$ cat src/rtl/apb_master_arbiter.sv
// Round-robin arbiter that shares one APB master port between NumReq requesters.
// It runs the SETUP/ACCESS sequence and ends stalled transfers with an error after a timeout.
module apb_master_arbiter #(
    parameter int unsigned NumReq        = 2,
    parameter int unsigned TimeoutCycles = 256
) (
    input  logic                  clk_i,
    input  logic                  rst_ni,
    input  logic [NumReq-1:0]     req_valid_i,
    output logic [NumReq-1:0]     req_ready_o,
    input  logic [NumReq*32-1:0]  req_addr_i,
    input  logic [NumReq-1:0]     req_write_i,
    input  logic [NumReq*32-1:0]  req_wdata_i,
    input  logic [NumReq*4-1:0]   req_strb_i,
    input  logic [NumReq*3-1:0]   req_prot_i,
    output logic [NumReq-1:0]     rsp_valid_o,
    output logic [31:0]           rsp_rdata_o,
    output logic                  rsp_err_o,
    output logic [72:0]           apb_req_o,
    output logic                  apb_psel_o,
    input  logic [33:0]           apb_resp_i
);
    // state  | meaning
    // IDLE   | no transfer in flight; arbitrate among valid requesters
    // SETUP  | psel high, penable low, exactly one cycle
    // ACCESS | psel and penable high until pready or timeout
    typedef enum logic [1:0] {IDLE, SETUP, ACCESS} state_e;

    typedef struct packed {
        logic        pready;
        logic [31:0] prdata;
        logic        pslverr;
    } apb_resp_t;

    localparam int unsigned IdxW = (NumReq > 1) ? $clog2(NumReq) : 1;
    localparam int unsigned CntW = (TimeoutCycles > 1) ? $clog2(TimeoutCycles) : 1;

    state_e            state_q, state_d;
    logic [IdxW-1:0]   ptr_q, ptr_d;
    logic [IdxW-1:0]   idx_q, idx_d;
    logic [31:0]       addr_q, addr_d;
    logic              write_q, write_d;
    logic [31:0]       wdata_q, wdata_d;
    logic [3:0]        strb_q, strb_d;
    logic [2:0]        prot_q, prot_d;
    logic [CntW-1:0]   cnt_q, cnt_d;
    logic [NumReq-1:0] rsp_valid_q, rsp_valid_d;
    logic [31:0]       rsp_rdata_q, rsp_rdata_d;
    logic              rsp_err_q, rsp_err_d;

    apb_resp_t       resp;
    logic [IdxW-1:0] win;
    logic            win_found;
    logic [31:0]     sel_addr;
    logic            sel_write;
    logic [31:0]     sel_wdata;
    logic [3:0]      sel_strb;
    logic [2:0]      sel_prot;
    logic            timeout_hit;

    assign resp = apb_resp_i;
    assign timeout_hit = (TimeoutCycles != 0) && (cnt_q == CntW'(TimeoutCycles - 1));

    // Two passes: requesters above the pointer first, then wrap around to the rest.
    always_comb begin
        win       = '0;
        win_found = 1'b0;
        for (int j = 0; j < NumReq; j++) begin
            if (!win_found && req_valid_i[j] && (j > int'(ptr_q))) begin
                win       = IdxW'(j);
                win_found = 1'b1;
            end
        end
        for (int j = 0; j < NumReq; j++) begin
            if (!win_found && req_valid_i[j] && (j <= int'(ptr_q))) begin
                win       = IdxW'(j);
                win_found = 1'b1;
            end
        end
    end

    always_comb begin
        sel_addr  = '0;
        sel_write = 1'b0;
        sel_wdata = '0;
        sel_strb  = '0;
        sel_prot  = '0;
        for (int j = 0; j < NumReq; j++) begin
            if (win == IdxW'(j)) begin
                sel_addr  = req_addr_i[j*32 +: 32];
                sel_write = req_write_i[j];
                sel_wdata = req_wdata_i[j*32 +: 32];
                sel_strb  = req_strb_i[j*4 +: 4];
                sel_prot  = req_prot_i[j*3 +: 3];
            end
        end
    end

    always_comb begin
        state_d     = state_q;
        ptr_d       = ptr_q;
        idx_d       = idx_q;
        addr_d      = addr_q;
        write_d     = write_q;
        wdata_d     = wdata_q;
        strb_d      = strb_q;
        prot_d      = prot_q;
        cnt_d       = cnt_q;
        rsp_valid_d = '0;
        rsp_rdata_d = rsp_rdata_q;
        rsp_err_d   = rsp_err_q;
        req_ready_o = '0;
        unique case (state_q)
            IDLE: begin
                // Gating with rst_ni keeps ready low while reset is held.
                if (win_found && rst_ni) begin
                    req_ready_o[win] = 1'b1;
                    ptr_d   = win;
                    idx_d   = win;
                    addr_d  = sel_addr;
                    write_d = sel_write;
                    wdata_d = sel_wdata;
                    strb_d  = sel_write ? sel_strb : 4'b0;
                    prot_d  = sel_prot;
                    state_d = SETUP;
                end
            end
            SETUP: begin
                cnt_d   = '0;
                state_d = ACCESS;
            end
            ACCESS: begin
                if (resp.pready) begin
                    rsp_valid_d[idx_q] = 1'b1;
                    rsp_rdata_d        = write_q ? 32'd0 : resp.prdata;
                    rsp_err_d          = resp.pslverr;
                    state_d            = IDLE;
                end else if (timeout_hit) begin
                    rsp_valid_d[idx_q] = 1'b1;
                    rsp_rdata_d        = 32'd0;
                    rsp_err_d          = 1'b1;
                    state_d            = IDLE;
                end else begin
                    cnt_d = cnt_q + CntW'(1);
                end
            end
            default: state_d = IDLE;
        endcase
    end

    always_ff @(posedge clk_i or negedge rst_ni) begin
        if (!rst_ni) begin
            state_q     <= IDLE;
            ptr_q       <= IdxW'(NumReq - 1);
            idx_q       <= '0;
            addr_q      <= '0;
            write_q     <= 1'b0;
            wdata_q     <= '0;
            strb_q      <= '0;
            prot_q      <= '0;
            cnt_q       <= '0;
            rsp_valid_q <= '0;
            rsp_rdata_q <= '0;
            rsp_err_q   <= 1'b0;
        end else begin
            state_q     <= state_d;
            ptr_q       <= ptr_d;
            idx_q       <= idx_d;
            addr_q      <= addr_d;
            write_q     <= write_d;
            wdata_q     <= wdata_d;
            strb_q      <= strb_d;
            prot_q      <= prot_d;
            cnt_q       <= cnt_d;
            rsp_valid_q <= rsp_valid_d;
            rsp_rdata_q <= rsp_rdata_d;
            rsp_err_q   <= rsp_err_d;
        end
    end

    // Layout: paddr, pprot, penable, pwrite, pwdata, pstrb (MSB first).
    assign apb_req_o   = {addr_q, prot_q, (state_q == ACCESS), write_q, wdata_q, strb_q};
    assign apb_psel_o  = (state_q != IDLE);
    assign rsp_valid_o = rsp_valid_q;
    assign rsp_rdata_o = rsp_rdata_q;
    assign rsp_err_o   = rsp_err_q;

endmodule
$ cat config.mk
export PLATFORM = asap7
export DESIGN_NAME = apb_master_arbiter
export DESIGN_NICKNAME = d
export VERILOG_FILES = /design/src/rtl/apb_master_arbiter.sv
export SDC_FILE = /design/constraint.sdc
export NUM_CORES = 1
export LEC_CHECK = 0
export BUFFER_PORTS_ARGS = -buffer_cell BUFx2_ASAP7_75t_R
export CAP_MARGIN = 20
export CORE_MARGIN = 3
export CORE_UTILIZATION = 30
export CORNER = BC
export DETAILED_ROUTE_END_ITERATION = 12
export GPL_TIMING_DRIVEN = 0
export PLACE_DENSITY = 0.61
export SKIP_LAST_GASP = 1
export SYNTH_ARGS = -nofsm -noshare
export SYNTH_HDL_FRONTEND = slang
export SYNTH_SLANG_ARGS = --single-unit
export TNS_END_PERCENT = 100
$ cat constraint.sdc
# times in ps, capacitances in fF
create_clock -name clk_i -period 240 [get_ports clk_i]
set_clock_uncertainty 15 [all_clocks]
set_input_delay 48 -clock clk_i [delete_from_list [all_inputs] [get_ports clk_i]]
set_output_delay 48 -clock clk_i [all_outputs]
set_load 5 [all_outputs]
Word-level counts from Yosys, hierarchy flattened

Cells that the tools add are included.

Bits in registers: 119
Latch bits: 0
Bits in writable memories: 0
ROM bits: 0
Bits of input ports: 182
Output and inout port bits: 111
Memories: 0

Add/subtract/negate cells: 1
$mul: 0
Div/mod/pow operators: 0
Magnitude comparators: 6
Eq/ne operators: 7
Shifts and indexed selects: 0
Mux-type cells: 32
Bitwise gates (word level): 0
Reduce and logical (&&, ||, !) cells: 17

Operators with widths:

| operator              | count |
|---|---|
| $mux W32              | 5 |
| $mux W2               | 8 |
| $mux W8               | 2 |
| $pmux W8 S2           | 1 |
| $mux W1               | 10 |
| $add A8 B1 Y8 const B | 1 |
| $eq A8 B8 Y1 const B  | 1 |
| $mux W4               | 2 |
| $logic_and A1 B1 Y1   | 7 |
| $ne A2 B2 Y1 const B  | 3 |
| $pmux W2 S3           | 1 |
| $reduce_and A2 Y1     | 3 |
| $reduce_bool A2 Y1    | 3 |
| $lt A1 B2 Y1 const B  | 2 |
| $mux W3               | 1 |
| $ne A3 B1 Y1 const B  | 1 |
| $reduce_and A3 Y1     | 1 |
| $demux W1 S1          | 2 |
| $eq A2 B1 Y1 const B  | 1 |
| $eq A2 B2 Y1 const B  | 1 |
| $ge A1 B1 Y1 const B  | 2 |
| $logic_not A1 Y1      | 2 |
| $logic_not A2 Y1      | 1 |
| $gt A1 B1 Y1 const A  | 1 |
| $le A1 B1 Y1 const A  | 1 |

Longest topological paths before layout

Word-level depth: 16
Depth in mapped cells: 6
Mapped depth without buffers: 5

Worst setup path after synthesis

OpenSTA, ideal clock, no wires.

Kind: register -> output
From: reg state_q[0]
To: out req_ready_o[0]
Arrival time: 169.5 ps
Required time: 177.0 ps
Slack: 7.5 ps
Stages on the path, launching flop included: 7
Path buffers: 2
Cell sequence: DFFASRHQNx1 -> OA211x2 -> NAND2x2 -> INVx2 -> BUFx3 -> BUFx4f -> AND2x2

Cells in the longest elaborated chain, start to end: 2

RTL lines:

| what                   | line | text |
|---|---|---|
| start, declared        | 38   | `state_e state_q, state_d;` |
| start signal, assigned | 166  | `state_q <= state_d;` |
| $logic_not A2 Y1       | 113  | `unique case (state_q)` |
| $mux W2                | 113  |  |
| end, declared          | 10   | `output logic [NumReq-1:0] req_ready_o,` |

Every way passes these cells.

Final worst setup path

From: reg state_q[0]
To: out req_ready_o[1]

Same word-level chain as after synthesis.

==> results.cfg <==
[sta]
fin_tns_setup_ps = -185
setup_viol = 18
timing.slew.headroom_pct = 60.4
timing.final.hold_violations = 0
final-max-slew-violation-count = 0
grt_setup_unrepaired = yes
clock.fmax_ghz = 3.82
period_minus_slack_ps = 262
worst-slew-pin-transition_ps = 127
worst_slack_setup_final_ps = -21.5
final_min_period_over_clock_period_pct = 109

[setup_path]
critical_path_peak_fanout = 2
critical_path.startpoint_type = register
worstRegToRegCells = 8
worstPathBufferInverterCount = 2
stages_on_worst_setup_path = 5
slowest_stage = DFFASRHQNx1_ASAP7_75t_R
crit_path_end_kind = primary output
worstSetupPathType = reg2out
cp_slowest_stage_delay_ps = 43
cpLargestDelayFamily = flip-flops
crit_required_ps = 177
timing.critical_path.cells = OA211x2, NAND2x2, BUFx12f, NOR2x2, BUFx6f
worstPathArrival_ps = 199

[final_layout]
flow.area_growth_from_synthesis_pct = 50.5
fraction_of_final_layout_cells_with_drive_strength_greater_than_1_pct = 64.1
final_standard_cell_count_with_taps_included_and_fillers_excluded = 1336
fill_cells = 1557
nets = 1377
layout_common_cells = BUFx2_ASAP7_75t_R (476), DFFASRHQNx1_ASAP7_75t_R (119), TIEHIx1_ASAP7_75t_R (119), INVx1_ASAP7_75t_R (118), OA211x2_ASAP7_75t_R (69)
diodes = 0
final_core_util_pct = 46.5
layout.cells.most_common = BUFx2_ASAP7_75t_R

[global_routing]
grt_pass1_wl_um = 5110
grt_pass1_vias = 8114
grtUsageTotal_pct = 7.29
globalRoute.totalOverflow = 0
grt_max_degree = 54

[hold_path]
min_path_type = in2async

[clocking]
cts-root-to-sink-buffers = 2
cts_inserted_buffers = 17
cts_num_sinks = 119
htree_levels = 4
worst_skew_pair_latency_ps = 61
worst_setup_hold_path_clk_slew_ps = 11
tritoncts_clock_tree = done
ctsRootBufferMaster = BUFx4_ASAP7_75t_R

[job]
maxCapViolCount = 0

[power]
power.ir.vdd_worst_uv = 6630
power-per-cell-area_nw_per_um2 = 29700
clock_power_share_pct = 20.5
intPower_w = 0.00266
power_leakage_nw = 71.2
combinationalPowerShare_pct = 50.0
share_seq_of_total_power_pct = 29.4
total_switching_power_w = 0.00170
sw_share_pct = 39.0

[floorplanning]
floorplan.initialDensity_pct = 30.9
core.rowCount = 65
coreArea_um2 = 316
die-width_um = 24.0
die-area_um2 = 577
die_h_um = 24.0
floorplan.io_pins = 293

[detailed_routing]
drt_drc_violations_left = 0
final_antenna_net_count = 0
detailed_routing_iteration_count_for_the_pre_antenna_repair_pass = 4
drt_wl_total_um = 3590
detail_route.wl_per_cell_um = 2.69
vias_per_cell = 6.45
drtIter0Drc = 194
route.vias.total = 8614

[placement]
detailedPlacementHpwl_um = 2750
numPlacedInstances = 1136
gp_routability_congestion = 0.568
dpl_worst_slack_ps = -59.4
buffer_ports.inserted = 292

[outcome]
violations = negative setup slack
outcome = complete, but fails checks

[logic_synthesis]
yosys_warnings = 1
netlist-cell-type-count = 32
netlist_instances = 594
proportion_of_synthesized_chip_area_in_sequential_cells_pct = 46.3
ys_async_sr_fraction_pct = 100
synth_top_flop_cell = DFFASRHQNx1_ASAP7_75t_R
synth-seq-cells = 119
synthesis.area_per_instance_um2 = 0.164
netlist_area_um2 = 97.5
-- synthesized netlist by cell type, types with 6 or more instances --
cell type / count / area [µm²]
DFFASRHQNx1_ASAP7_75t_R: 119 / 45.1
INVx1_ASAP7_75t_R: 118 / 5.16
OA211x2_ASAP7_75t_R: 69 / 8.05
OA21x2_ASAP7_75t_R: 68 / 6.94
AO211x2_ASAP7_75t_R: 67 / 15.6
BUFx2_ASAP7_75t_R: 33 / 2.41
AO22x1_ASAP7_75t_R: 22 / 2.89
BUFx3_ASAP7_75t_R: 13 / 1.14
AO21x1_ASAP7_75t_R: 10 / 0.875
AO22x2_ASAP7_75t_R: 10 / 1.46
AND3x1_ASAP7_75t_R: 8 / 0.700
BUFx12f_ASAP7_75t_R: 6 / 1.57
NAND2x1_ASAP7_75t_R: 6 / 0.525
NOR2x1_ASAP7_75t_R: 6 / 0.525
OAI22x1_ASAP7_75t_R: 6 / 0.875
-- per-layer routing --
layer	routed length, µm	share of wire (%)	vias up	GRT usage [%]
M1	-	-	3177	-
M2	1270	35	4689	14.5
M3	1420	40	611	12.2
M4	610	17	137	5.79
M5	293	8.2	0	3.78
M6	0	0	0	0
M7	0	0	-	0
-- worst paths after layout --
kind / from / end / slack [ps]
max in group asynchronous: rst_ni / addr_q[30]$_DFFE_PN0P_ / 151
min in group clk_i: req_write_i[0] / write_q$_DFFE_PN0P_ / 6
worst min register to register: rsp_err_o$_DFFE_PN0P_ / rsp_err_o$_DFFE_PN0P_ / 25
worst max register to register: state_q[1]$_DFFE_PN0P_ / prot_q[1]$_DFFE_PN0P_ / -13
worst max-delay path: state_q[0]$_DFFE_PN0P_ / req_ready_o[1] / -22
worst min-delay path: rst_ni / rsp_err_o$_DFFE_PN0P_ / 4
-- power by group through the flow --
| stage | Sequential [W] | Clock [W] | Combinational (W) |
|---|---|---|---|
| 2_1_floorplan | 0.00128 | 0 | 0.00146 |
| 3_3_place_gp | 0.00130 | 0 | 0.00208 |
| 3_5_place_dp | 0.00130 | 0 | 0.00209 |
| 4_1_cts | 0.00128 | 0.000911 | 0.00217 |
| 5_1_grt | 0.00129 | 0.000934 | 0.00228 |
| 6_report | 0.00128 | 0.000895 | 0.00218 |
-- final cells by class --
| type | instances | area, µm² | share of cell area, % |
|---|---|---|---|
| plain buffers | 50 | 4.97 | 3.39 |
| clock inverters | 5 | 0.408 | 0.278 |
| tie cells | 119 | 5.21 | 3.55 |
| multi-input cells | 300 | 41.9 | 28.5 |
| clock buffers | 25 | 4.84 | 3.30 |
| flip-flops and latches | 119 | 45.1 | 30.7 |
| well taps | 130 | 3.79 | 2.58 |
| inverters | 120 | 5.31 | 3.62 |
| repair buffers | 468 | 35.3 | 24.0 |
-- kinds of logic after synthesis --
group / Yosys count / synth area share, %
and+or+nand+nor: 37 / 3.65
adders and majority gates: 1 / 0.135
other: 1 / 0.0448
DFF: 119 / 46.3
AOI/OAI and AO/OA: 262 / 39.0
buffers and inverters: 174 / 10.9
-- worst register-to-register path: cells and delay by family, from the launching register on --
kind / cells / stage delay, ps
buffers and inverters: 4 / 92
and+or+nand+nor: 1 / 16
DFF: 1 / 44
AOI/OAI and AO/OA: 3 / 73
-- what timing repair did --
item / CTS / global route
hold buffers: 154 / 2
endpoints found under the setup margin: 3 / 73
setup buffers: 7 / 11
gates cloned: 0 / 1
resized for setup: 13 / 10
endpoints found under the hold margin: 125 / 2
pin swaps: 1 / 3
-- stage by stage --
stage | cell area, µm² | total power [W] | hold WS (ps)
after floorplan | 103 | 0.00275 | 7.21
after global placement | 128 | 0.00338 | 24.4
after detailed placement | 128 | 0.00339 | 24.9
after CTS | 146 | 0.00436 | 1.14
after global routing | 147 | 0.00451 | 2.67
final | 147 | 0.00435 | 4.27
-- flip-flops by register name, indices dropped and copies added (netlist names) --
| register | cells |
|---|---|
| state_q | 2 |
| prot_q | 3 |
| addr_q | 32 |
| rsp_valid_o | 2 |
| wdata_q | 32 |
| cnt_q | 8 |
| ptr_q | 1 |
| idx_q | 1 |
| strb_q | 4 |
| rsp_err_o | 1 |
| rsp_rdata_o | 32 |
| write_q | 1 |
(Power assumes the default switching activity.)
